**src/rtl/tim_pkg.sv**
```systemverilog
// Shared types and defaults for the timer input-capture block.
package tim_pkg;

    localparam int DEF_CNT_W = 16;

    typedef enum logic [1:0] {
        IDLE = 2'd0,
        ARM  = 2'd1,
        HIGH = 2'd2,
        LOW  = 2'd3
    } tim_cap_state_t;

endpackage

```
**src/rtl/tim_edge_sync.sv**
```systemverilog
// Synchronises an asynchronous input and flags its rising and falling edges.
// Latency: 2 flops to sync, edges combinational from the synchronised and delayed samples.
// Backpressure: none; clr holds the whole chain at 0.
module tim_edge_sync (
    input  logic clk,
    input  logic rst_n,
    input  logic clr,
    input  logic din,
    output logic rise,
    output logic fall
);

    logic sync1;
    logic sync2;
    logic dly;

    always_ff @(posedge clk or negedge rst_n) begin
        if (!rst_n) begin
            sync1 <= 1'b0;
            sync2 <= 1'b0;
            dly   <= 1'b0;
        end else if (clr) begin
            sync1 <= 1'b0;
            sync2 <= 1'b0;
            dly   <= 1'b0;
        end else begin
            sync1 <= din;
            sync2 <= sync1;
            dly   <= sync2;
        end
    end

    assign rise = sync2 & ~dly;
    assign fall = ~sync2 & dly;

endmodule

```
**src/rtl/tim_capture.sv**
```systemverilog
// Measures period and high time of pwm_in in prescaled ticks; publishes CCR1/CCR2 as a pair.
// Latency: results register on the clk edge after the synchronised closing rise is seen.
// Backpressure: none; each new period overwrites CCR1/CCR2, capture_valid is a bare pulse.
module tim_capture
    import tim_pkg::*;
#(
    parameter int CNT_W = DEF_CNT_W
) (
    input  logic             clk,
    input  logic             rst_n,
    input  logic             en,
    input  logic [CNT_W-1:0] TIM_PSC,
    input  logic             pwm_in,
    output logic [CNT_W-1:0] TIM_CCR1,
    output logic [CNT_W-1:0] TIM_CCR2,
    output logic             capture_valid,
    output logic             capture_overflow
);

    tim_cap_state_t   state;
    tim_cap_state_t   state_nxt;
    logic             rise;
    logic             fall;
    logic             tick;
    logic             sat;
    logic             cap_evt;
    logic             high_evt;
    logic [CNT_W-1:0] psc_cnt;
    logic [CNT_W-1:0] cnt;
    logic [CNT_W-1:0] cnt_cap;
    logic [CNT_W-1:0] high_q;

    tim_edge_sync u_edge_sync (
        .clk   (clk),
        .rst_n (rst_n),
        .clr   (~en),
        .din   (pwm_in),
        .rise  (rise),
        .fall  (fall)
    );

    assign tick    = (psc_cnt == TIM_PSC);
    assign cnt_cap = cnt + CNT_W'(tick);

    // Saturation beats any edge in the same cycle: the count would already have wrapped.
    assign sat      = en && (state == HIGH || state == LOW) && tick && (cnt == {CNT_W{1'b1}});
    assign cap_evt  = en && (state == LOW)  && rise && !sat;
    assign high_evt = en && (state == HIGH) && fall && !sat;

    always_ff @(posedge clk or negedge rst_n) begin
        if (!rst_n) begin
            psc_cnt <= '0;
        end else if (!en || rise || tick) begin
            psc_cnt <= '0;
        end else begin
            psc_cnt <= psc_cnt + 1'b1;
        end
    end

    always_ff @(posedge clk or negedge rst_n) begin
        if (!rst_n) begin
            cnt <= '0;
        end else if (!en || rise) begin
            cnt <= '0;
        end else if (tick) begin
            cnt <= cnt + 1'b1;
        end
    end

    always_ff @(posedge clk or negedge rst_n) begin
        if (!rst_n) begin
            state <= IDLE;
        end else begin
            state <= state_nxt;
        end
    end

    always_comb begin
        state_nxt = state;
        if (!en) begin
            state_nxt = IDLE;
        end else begin
            case (state)
                IDLE: state_nxt = ARM;
                ARM:  if (rise) state_nxt = HIGH;
                HIGH: begin
                    if (sat)       state_nxt = ARM;
                    else if (fall) state_nxt = LOW;
                end
                LOW: begin
                    if (sat)       state_nxt = ARM;
                    else if (rise) state_nxt = HIGH;
                end
                default: state_nxt = IDLE;
            endcase
        end
    end

    always_ff @(posedge clk or negedge rst_n) begin
        if (!rst_n) begin
            high_q           <= '0;
            TIM_CCR1         <= '0;
            TIM_CCR2         <= '0;
            capture_valid    <= 1'b0;
            capture_overflow <= 1'b0;
        end else begin
            capture_valid    <= cap_evt;
            capture_overflow <= sat;
            if (high_evt) begin
                high_q <= cnt_cap;
            end
            if (cap_evt) begin
                TIM_CCR1 <= cnt_cap;
                TIM_CCR2 <= high_q;
            end
        end
    end

endmodule

```
**config.mk**
```make
export PLATFORM = ihp-sg13g2
export DESIGN_NAME = tim_capture
export DESIGN_NICKNAME = d
export VERILOG_FILES = /design/src/rtl/tim_pkg.sv /design/src/rtl/tim_edge_sync.sv /design/src/rtl/tim_capture.sv
export SDC_FILE = /design/constraint.sdc
export NUM_CORES = 1
export LEC_CHECK = 0
export BUFFER_PORTS_ARGS = -buffer_cell sg13g2_buf_2
export CAP_MARGIN = 5
export CORE_ASPECT_RATIO = 0.75
export CORE_MARGIN = 22
export CORE_UTILIZATION = 25
export CTS_CLUSTER_DIAMETER = 40
export DETAILED_ROUTE_END_ITERATION = 16
export PLACE_DENSITY_LB_ADDON = 0.3
export SLEW_MARGIN = 20
export SYNTH_ARGS = -nofsm -noshare
export SYNTH_HDL_FRONTEND = slang
export SYNTH_SLANG_ARGS = --single-unit
```
**constraint.sdc**
```tcl
create_clock -name clk -period 5.3 [get_ports clk]
set_clock_uncertainty 0.15 [all_clocks]
set_input_delay 0.53 -clock clk [delete_from_list [all_inputs] [get_ports clk]]
set_output_delay 0.53 -clock clk [all_outputs]
set_load 0.005 [all_outputs]
```
# Word-level counts from Yosys, hierarchy flattened
# Cells that the tools add are included.
dict set report op_classes {
  n_addsub 3
  eq_ne 6
  muxes 12
  bitwise_logic 4
  n_reduce_logical 16
}
# cell n
set ops {}
lappend ops {{2-to-1 mux 16 bit} 3}
lappend ops {{adder 16 x 1 -> 16 bit (second input constant)} 2}
lappend ops {{adder 16 x 1 -> 16 bit} 1}
lappend ops {{== test 16 bit} 1}
lappend ops {{== test 16 bit (second input constant)} 1}
lappend ops {{2-to-1 mux 2 bit} 5}
lappend ops {{logical AND 1 bit} 9}
lappend ops {{case mux 2 bit (4 select lines)} 1}
lappend ops {{== test 2 bit (second input constant)} 2}
lappend ops {{inequality test 4 bit (second input constant)} 1}
lappend ops {{logical OR 1 bit} 3}
lappend ops {{2-to-1 mux 1 bit} 3}
lappend ops {{AND 1 bit} 2}
lappend ops {{== test 2 x 1 -> 1 bit (second input constant)} 1}
lappend ops {{zero test 1 bit} 2}
lappend ops {{zero test 2 bit} 1}
lappend ops {{NOT 1 bit} 2}
lappend ops {{nonzero test 2 bit} 1}
dict set report word_totals {
  reg_bits 87
  output_inout_bits 34
  wordCells 52
}

# Depth between registers and ports, before layout
# Gate-level depths: netlist of the first run.
dict set report logic_depth {
  ltp_word 8
  mapped_depth 8
  mapped_depth_nobuf 6
}

# Modules after synthesis
# Synthesis of the first run repeated with hierarchy kept, for this count alone.
dict set report unflattened {
  hier_cells 334
  area_unflattened_um2 7121.4
}
# mod instances cells_per_inst area_each_um2 seq_area_each_um2
set by_module_without_submodules {}
lappend by_module_without_submodules {tim_capture 1 326 6918.2 4115.1}
lappend by_module_without_submodules {tim_edge_sync 1 8 203.2 147.0}

# Least setup slack after synthesis of the first run
# Ideal clock, no wire load.
dict set report synth_path {
  kind {input to register}
  start {input port TIM_PSC[4]}
  end {register TIM_CCR2[10]}
  setup_time_ns 0.122
  arrival_time_ns 1.669
  required_time_ns 5.028
  slack_ns 3.359
  stages 7
  path_buffers 2
  cell_sequence {xnor2_1 -> nand4_1 -> nor4_2 -> a21o_1 -> buf_1 -> buf_2 -> mux2_1}
}
dict set report synth_via {
  elab_chain_cells 5
}
# item line_no
set synth_rtl {}
lappend synth_rtl {{start, declared} tim_capture.sv:12} ;# input logic [CNT_W-1:0] TIM_PSC,
lappend synth_rtl {{== test 16 bit} tim_capture.sv:42} ;# assign tick = (psc_cnt == TIM_PSC);
lappend synth_rtl {{logical AND 1 bit (2 in series)} tim_capture.sv:46} ;# assign sat = en && (state == HIGH || state == LOW) && tick && (cnt == {CNT_W{1'b1}});
lappend synth_rtl {{zero test 1 bit} tim_capture.sv:47} ;# assign cap_evt = en && (state == LOW) && rise && !sat;
lappend synth_rtl {{logical AND 1 bit} tim_capture.sv:47}
lappend synth_rtl {{end signal, assigned} tim_capture.sv:114} ;# TIM_CCR2 <= high_q;
lappend synth_rtl {{end, declared} tim_capture.sv:15} ;# output logic [CNT_W-1:0] TIM_CCR2,
# Every way passes these cells.
# A chain may end at the register's enable or synchronous reset.

# Final worst setup path of the first run
dict set report layout_path {
  start {input port TIM_PSC[6]}
  end {register TIM_CCR2[14]}
}
# The elaborated chain is that of the path after synthesis.

==> results.yml, run 1 <==
routing:
  ant_nets: 0
  totalWireLength_um: 12280
  first_iter_violations: 88
  drc: 0
  wl_per_cell_um: 28.17
  vias: 2600
  avgViaCountPerCell: 5.963
  dr.pass1.iters: 4
global_routing:
  grt_util_all_layers_pct: 3.857
  antenna_found_initial: 0
  grt_pass1_vias: 2826
  grt_pass1_wl_um: 19440
  overflow: 0
  grt_max_degree: 17
layout:
  multi_input_area_mm2: 0.002459
  regArea_mm2: 0.004262
  area_growth_pct: 19.73
  diodes: 0
  fillers: 1741
  finalNonFillerCells: 436
  nets: 449
  stdcell_area_mm2: 0.008270
  drive_gt1_share_pct: 16.51
sta:
  drv_fanout: 1
  finalSetupTns_ps: 0
  slew-limit-headroom_pct: 83.89
  fin_crit_ps: 2177
  rsz0062_at_grt: "false"
  whs_ps: 110.0
  slew_viol_final: 0
  fin_crit_sh_pct: 41.08
  max_freq_mhz: 459.3
  tightest_slew_ps: 404.1
  setup_violations: 0
  finalWorstSetupSlack_ps: 3123
  hold_viol: 0
placed_design:
  place_area_mm2: 0.007472
  dp.final_hpwl_um: 9685
  preCtsSetupSlack_ps: 2791
  placed_cells: 410
  portBuffers: 53
  place.gp.congestion: 0.4795
worst_setup_path:
  critPathArrivalTime_ps: 2210
  critPathCaptureType: "flip-flop"
  path_max_fanout: 8
  crit_type: "in -> reg"
  worst_ep_required_time_ps: 5330
  cp_cell_sequence: "buf_2, xnor2_1, nand4_1, nor4_2, a21o_1, buf_1, buf_1, buf_1, mux2_1"
  critPathLaunchType: "input port"
  crit_slowest_cell: "nor4_2"
  timing.critical_path.mode_cell: "buf_1"
  crit_path_max_incr_delay_ps: 360
die:
  tapCellCount: 0
  die_h_um: 188.0
  coreArea_mm2: 0.02679
  start_util_pct: 25.79
  num_io_pins: 54
  fp.dieArea_mm2: 0.04434
  die_x_um: 235.9
  num_rows: 37
synthesis:
  synth_top_cell_area_share_pct: 61.70
  netlist_instances: 341
  ys_ff_latch: 87
  synthTopCellsByCount: "87 x dfrbpq_1, 38 x nor2_1, 31 x a21oi_1"
  ys.flop_type: "dfrbpq_1"
  synth.avg_cell_area_um2: 20.26
  ys_warn_count: 1
  synth_area_leaders: "dfrbpq_1 62%, xnor2_1 5.0%, xor2_1 4.6%"
  synthesis.nets: 361
  synth_area_leader_cell: "dfrbpq_1"
  yosysUniqueCellTypes: 27
  synth_area_mm2: 0.006907
  ys_seq_area_share_pct: 61.70
  synthMostInstantiatedCell: "dfrbpq_1"
clocking:
  numCtsBuffers: 17
  path_clk_slew_ps: 30
  hold_buffers: 0
  clk_latency_ps: 290
  cts_resized: 0
  cts_setup_buffers: 0
  clockBufferDepth: 2
  cts_tree: "done"
  cts-htree-levels: 4
  ctsRootBufferMaster: "buf_8"
  cts_sinks: 87
power_and_ir_drop:
  leakage_nw: 1204
  irDropWorstVdd_v: 0.001247
  power_density_mw_per_mm2: 193.3
outcome:
  failed_checks: "max-fanout violations"
  status: "finished, violations left"
flow_run:
  drv_cap: 0
min_path:
  hold_path.class: "reg -> reg"
[where the power goes]
part | switching [W] | internal [W]
clock network | 0.000205 | 0.000456
registers | 0.00000494 | 0.000900
logic | 0.0000189 | 0.0000131
[sequential cells by signal (all words and copies together) (netlist names)]
name	count
capture_overflow	1
state	2
u_edge_sync.dly	1
TIM_CCR2	16
psc_cnt	16
high_q	16
capture_valid	1
cnt	16
u_edge_sync.sync2	1
TIM_CCR1	16
u_edge_sync.sync1	1
[worst paths after layout]
check	depth (start not counted)	slack (ps)	startpoint	endpoint
hold / removal	1	110	u_edge_sync.sync1	u_edge_sync.sync2
hold reg to reg	1	110	u_edge_sync.sync1	u_edge_sync.sync2
setup reg to reg	8	3130	psc_cnt[4]	TIM_CCR2[14]
setup / recovery	9	3120	TIM_PSC[6]	TIM_CCR2[14]
min in group asynchronous	1	330	rst_n	TIM_CCR1[1]
max in group asynchronous	6	3640	rst_n	TIM_CCR2[7]
[worst max-delay path: cells and delay by family]
kind / cells / cell delay, ps
buf+inv: 4 / 610
compound gates: 1 / 280
simple gates: 2 / 520
mux: 1 / 200
xor+xnor: 1 / 80
[kinds of logic (layout without fill, tap and decap cells)]
group	after synthesis	after routing	share of synthesized area, %
and+or+nand+nor	114	114	14.34
DFF	87	87	61.70
AOI/OAI and AO/OA	55	55	7.380
xor gates and xnor gates	46	46	9.667
buffers and inverters	23	118	2.706
muxes	16	16	4.203
[cell usage in the layout, fill, tap and decap left out, types with 3 or more instances in the layout]
master    netlist  routed
xor2_1         22      22
xnor2_1        24      24
nand3_1        13      13
nor2_1         38      38
inv_1           7      16
a21oi_1        31      31
nand4_1        13      13
buf_1           9      32
o21ai_1        20      20
dfrbpq_1       87      87
mux2_1         16      16
and4_1          3       3
nand2_1        26      26
buf_2           5      53
and2_1          9       9
buf_16          0      16
and3_1          3       3
[per-stage QoR]
step	total power [W]	util, %
finish	0.001599	30.87
global route	0.001640	30.87
CTS	0.001611	30.87
detailed placement	0.0009455	27.89
global placement	0.0009446	27.89
floorplan	0.0009241	-
[final cells by class]
class / instances / area share [%]
multi-input cells: 231 / 29.73
repair buffers: 85 / 8.622
flip-flops and latches: 87 / 51.54
clock buffers: 17 / 9.061
clock inverters: 9 / 0.5924
inverters: 7 / 0.4607
[routing by layer]
layer | vias to the layer above | global-route usage (%) | wire length, um
Metal4 | 0 | 0 | 70
Metal2 | 1168 | 9.032 | 6430
Metal5 | - | 0 | 0
Metal3 | 19 | 6.623 | 5779
Metal1 | 1413 | - | -
No activity file was read; power rests on OpenSTA's default activity.
==> run 2: changes to the inputs <==
==> constraint.sdc (replaced) <==
create_clock -name clk -period 2.1 [get_ports clk]
set_clock_uncertainty 0.15 [all_clocks]
set_input_delay 0.21 -clock clk [delete_from_list [all_inputs] [get_ports clk]]
set_output_delay 0.21 -clock clk [all_outputs]
set_load 0.005 [all_outputs]
==> results.yml, run 2 (same netlist as run 1, synthesis figures left out) <==
outcome:
  status: "finished, violations left"
  failed_checks: "max-fanout violations"
clocking:
  numCtsBuffers: 17
  cts_tree: "done"
  ctsRootBufferMaster: "buf_8"
  cts_sinks: 87
  clk_latency_ps: 300
  cts-htree-levels: 4
  path_clk_slew_ps: 30
  clockBufferDepth: 2
  cts_setup_buffers: 0
  cts_resized: 0
layout:
  fillers: 1738
  diodes: 0
  nets: 460
  area_growth_pct: 21.67
  drive_gt1_share_pct: 17.00
  final_common_cell: "dfrbpq_1"
  mostFrequentLayoutCells: "87 x dfrbpq_1, 55 x buf_2, 38 x nor2_1, 36 x buf_1, 31 x a21oi_1"
worst_setup_path:
  critPathArrivalTime_ps: 1810
  critPathLaunchType: "flip-flop"
  crit_path_max_incr_delay_ps: 250
  crit_slowest_cell: "dfrbpq_1"
  critPathCaptureType: "flip-flop"
  worst-path-buf-inv: 3
  timing.critical_path.mode_cell: "buf_1"
  crit_family: "simple AND/OR/NAND/NOR gates"
  cp_cell_sequence: "xnor2_1, nand4_1, nor4_2, buf_1, buf_1, buf_1, nand3_1, xor2_1, o21ai_1"
  path_max_fanout: 8
  worst_ep_required_time_ps: 2120
  crit_type: "reg -> reg"
sta:
  tightest_slew_ps: 367.2
  finalSetupTns_ps: 0
  setup_violations: 0
  slew-limit-headroom_pct: 85.36
  max_freq_mhz: 556.0
  drv_fanout: 1
  fin_crit_sh_pct: 85.65
  hold_viol: 0
  fin_crit_ps: 1799
  rsz0062_at_grt: "false"
  slew_viol_final: 0
  whs_ps: 21.66
global_routing:
  overflow: 0
  metal2_usage_pct: 8.573
  grt_pass1_wl_um: 19350
  antenna_found_initial: 0
  grt_use_metal3_pct: 6.941
  grt_max_degree: 17
  grt_util_all_layers_pct: 3.844
  grtUsagemetal4_pct: 0
  grt_pass1_vias: 2909
  grt-busiest-layer: "Metal2"
routing:
  wl_metal4_um: 82
  wl_per_cell_um: 27.54
  drc: 0
  dr.pass1.iters: 4
  wirelength_metal2_um: 6263
  first_iter_violations: 92
  avgViaCountPerCell: 5.881
  wl_metal3_um: 5966
  vias: 2629
  totalWireLength_um: 12310
  ant_nets: 0
power_and_ir_drop:
  power_density_mw_per_mm2: 480.7
  leakage_nw: 1200
  irDropWorstVdd_v: 0.004781
die:
  num_rows: 37
  tapCellCount: 0
  die_h_um: 188.0
  coreArea_mm2: 0.02679
  fp.dieArea_mm2: 0.04434
  start_util_pct: 25.79
  num_io_pins: 54
  die_x_um: 235.9
min_path:
  hold_path.class: "in -> async"
placed_design:
  dp.final_hpwl_um: 9649
  place.gp.congestion: 0.4767
  portBuffers: 53
flow_run:
  drv_cap: 0
## run 2: metrics by stage
step / cell area (um^2) / cells / power (W) / setup WS (ps) / util, %
global route: 8404 / 447 / 0.004132 / 101.7 / 31.38
global placement: 7557 / 418 / 0.002385 / 308.8 / 28.21
detailed placement: 7557 / 418 / 0.002387 / 287.0 / 28.21
floorplan: 6907 / 341 / 0.002332 / 446.0 / -
finish: 8404 / 447 / 0.004040 / 301.3 / 31.38
CTS: 8404 / 447 / 0.004073 / 279.7 / 31.38
## run 2: what timing repair did
action,in CTS,in global routing
setup endpoints to repair,0,0
hold buffers,3,0
hold endpoints to repair,5,0
## run 2: final cells by class
| type | count | area [um^2] | area share, % |
|---|---|---|---|
| clock inverter | 9 | 48.99 | 0.5829 |
| sequential | 87 | 4262 | 50.71 |
| multi-input combinational | 231 | 2459 | 29.25 |
| timing repair buffer | 96 | 847.3 | 10.08 |
| clock buffer | 17 | 749.3 | 8.916 |
| inverter | 7 | 38.10 | 0.4534 |
## run 2: path summary, 6_finish.rpt
| path | startpoint | end | slack, ps | cells after the start |
|---|---|---|---|---|
| worst max-delay path | psc_cnt[4] | TIM_CCR1[3] | 300 | 9 |
| max in group asynchronous | rst_n | TIM_CCR1[15] | 1260 | 3 |
| worst min register to register | u_edge_sync.sync1 | u_edge_sync.sync2 | 110 | 1 |
| worst max register to register | psc_cnt[4] | TIM_CCR1[3] | 300 | 9 |
| min in group clk | u_edge_sync.sync1 | u_edge_sync.sync2 | 110 | 1 |
| worst min-delay path | rst_n | psc_cnt[2] | 20 | 1 |
## run 2: where the power goes
part	switching [W]	internal, W	total, W
logic	0.0000487	0.0000366	0.0000854
registers	0.0000124	0.00227	0.00228
clock network	0.000519	0.00115	0.00167
total	0.000580	0.00346	0.00404
## run 2: worst register-to-register path, stage by stage (launching register included)
cell	delay, ps
dfrbpq_1	250
xnor2_1	120
nand4_1	150
nor4_2	210
buf_1	150
buf_1	170
buf_1	130
nand3_1	100
xor2_1	140
o21ai_1	100
## run 2: routing by layer
metal / share of wire (%) / vias up
Metal1: - / 1433
Metal2: 51 / 1178
Metal3: 48 / 18
Metal4: 0.67 / 0
Metal5: 0 / -
==> run 3: changes to the inputs <==
--- a/config.mk
+++ b/config.mk
@@ -13,6 +13,7 @@
 export CTS_CLUSTER_DIAMETER = 40
 export DETAILED_ROUTE_END_ITERATION = 16
 export PLACE_DENSITY_LB_ADDON = 0.3
+export SETUP_SLACK_MARGIN = 0.4
 export SLEW_MARGIN = 20
 export SYNTH_ARGS = -nofsm -noshare
 export SYNTH_HDL_FRONTEND = slang
==> results.yml, run 3 (same netlist as run 1, synthesis figures left out) <==
outcome:
  status: "finished, violations left"
  failed_checks: "max-fanout violations"
layout:
  final_core_util_pct: 32.76
  mostFrequentLayoutCells: "71 x dfrbpq_1, 61 x buf_2, 59 x buf_1, 38 x nor2_1, 31 x a21oi_1"
  area_growth_pct: 27.03
  diodes: 0
  nets: 494
  final_common_cell: "dfrbpq_1"
  drive_gt1_share_pct: 22.25
sta:
  tightest_slew_ps: 282.4
  hold_viol: 0
  fin_crit_sh_pct: 78.55
  fin_crit_ps: 1649
  whs_ps: 20.26
  setup_violations: 0
  max_freq_mhz: 606.3
  finalWorstSetupSlack_ps: 450.5
  slew-limit-headroom_pct: 88.74
  rsz0062_at_grt: "true"
  drv_fanout: 1
  slew_viol_final: 0
  finalSetupTns_ps: 0
global_routing:
  grt_util_all_layers_pct: 3.844
  grt_pass1_vias: 2913
  antenna_found_initial: 0
  grt_pass1_wl_um: 19360
  overflow: 0
  grt_max_degree: 17
die:
  start_util_pct: 25.79
  coreArea_mm2: 0.02679
  die_x_um: 235.9
  tapCellCount: 0
  num_io_pins: 54
  num_rows: 37
  fp.dieArea_mm2: 0.04434
  die_h_um: 188.0
power_and_ir_drop:
  power_density_mw_per_mm2: 460.7
  power.internal_w: 0.003464
  swShare_pct: 14.29
  pwr-share-clk_pct: 41.3
  p_sw_w: 0.0005775
  seq_power_share_pct: 56.5
  leakage_nw: 1182
  irDropWorstVdd_v: 0.005628
  combPwrFrac_pct: 2.2
worst_setup_path:
  critPathArrivalTime_ps: 1680
  critPathLaunchType: "flip-flop"
  critPathCaptureType: "flip-flop"
  r2r_cells: 10
  worst_ep_required_time_ps: 2130
  setup.worst_path.start: "psc_cnt[6]"
  path_max_fanout: 6
  regToRegSetupSlack_ps: 450
  crit_type: "reg -> reg"
  reg2reg_to: "high_q[14]"
  timing.rr.start: "psc_cnt[6]"
placed_design:
  dp.final_hpwl_um: 9649
  portBuffers: 53
  preCtsSetupSlack_ps: 287.0
  place.gp.congestion: 0.4767
min_path:
  hold_path.class: "in -> async"
routing:
  avgViaCountPerCell: 5.738
  drc: 0
  totalWireLength_um: 12750
  first_iter_violations: 87
  wl_per_cell_um: 26.51
  ant_nets: 0
  dr.pass1.iters: 4
  vias: 2760
clocking:
  ctsRootBufferMaster: "buf_8"
  cts_tree: "done"
  cts-htree-levels: 4
  clockBufferDepth: 2
  cts_sinks: 87
  numCtsBuffers: 17
  clk_latency_ps: 300
  path_clk_slew_ps: 30
flow_run:
  drv_cap: 0
run 3: cell types whose count changed in the layout (fill, tap and decap cells not counted):
| cell | delta |
|---|---|
| buf_4 | +2 |
| buf_1 | +23 |
| and2_2 | +1 |
| nor3_1 | -1 |
| and3_1 | -1 |
| nor4_1 | -1 |
| and3_2 | +1 |
| and2_1 | -1 |
| buf_2 | +6 |
| dfrbpq_1 | -16 |
| buf_8 | +3 |
| nor4_2 | +1 |
| dfrbpq_2 | +16 |
| nor3_2 | +1 |
run 3: power by group through the flow:
| stage | Sequential [W] | Clock [W] | Combinational, W |
|---|---|---|---|
| after floorplan | 0.00230 | 0 | 0.0000318 |
| after global routing | 0.00228 | 0.00175 | 0.000102 |
| after detailed placement | 0.00230 | 0 | 0.0000835 |
| after CTS | 0.00228 | 0.00170 | 0.0000878 |
| after global placement | 0.00230 | 0 | 0.0000821 |
| final | 0.00228 | 0.00167 | 0.0000909 |
run 3: timing repair:
item	CTS	global route
endpoints found under the setup margin	43	41
hold endpoints to repair	5	0
setup buffers	0	34
pin swaps	3	14
hold buffers	3	0
resized for setup	13	24
run 3: area by class of cell:
class                   instances  area (um^2)
clock buffers                  17        749.3
multi-input cells             231         2478
repair buffers                130         1168
inverters                       7        38.10
flip-flops and latches         87         4291
fillers                      1723        18010
clock inverters                 9        48.99
run 3: layer usage:
layer / vias up / global-route usage, % / wire (um)
Metal4: 2 / 0 / 47
Metal5: - / 0 / 2
Metal1: 1503 / - / -
Metal3: 12 / 6.941 / 6070
Metal2: 1243 / 8.573 / 6632
run 3: worst max-delay path by stage:
stage	to	slack, ps	depth (start not counted)
after floorplan	TIM_CCR2[10]	450	7
after global placement	TIM_CCR1[3]	310	10
after detailed placement	TIM_CCR1[3]	290	10
after CTS	TIM_CCR1[14]	400	8
after global routing	TIM_CCR1[14]	380	9
final	high_q[14]	450	10
run 3: stage by stage:
stage	power (W)	area [um^2]	instances
after detailed placement	0.002387	7557	418
final	0.004043	8774	481
after global placement	0.002385	7557	418
after global routing	0.004140	8774	481
after CTS	0.004075	8441	447
after floorplan	0.002332	6907	341
run 3: critical path: stages, from the launching register on:
cell	delay [ps]
dfrbpq_2	200
xnor2_1	90
nand4_1	160
nor4_2	220
buf_2	160
buf_8	90
nand4_1	100
xor2_1	130
buf_2	100
buf_1	70
a21oi_1	70
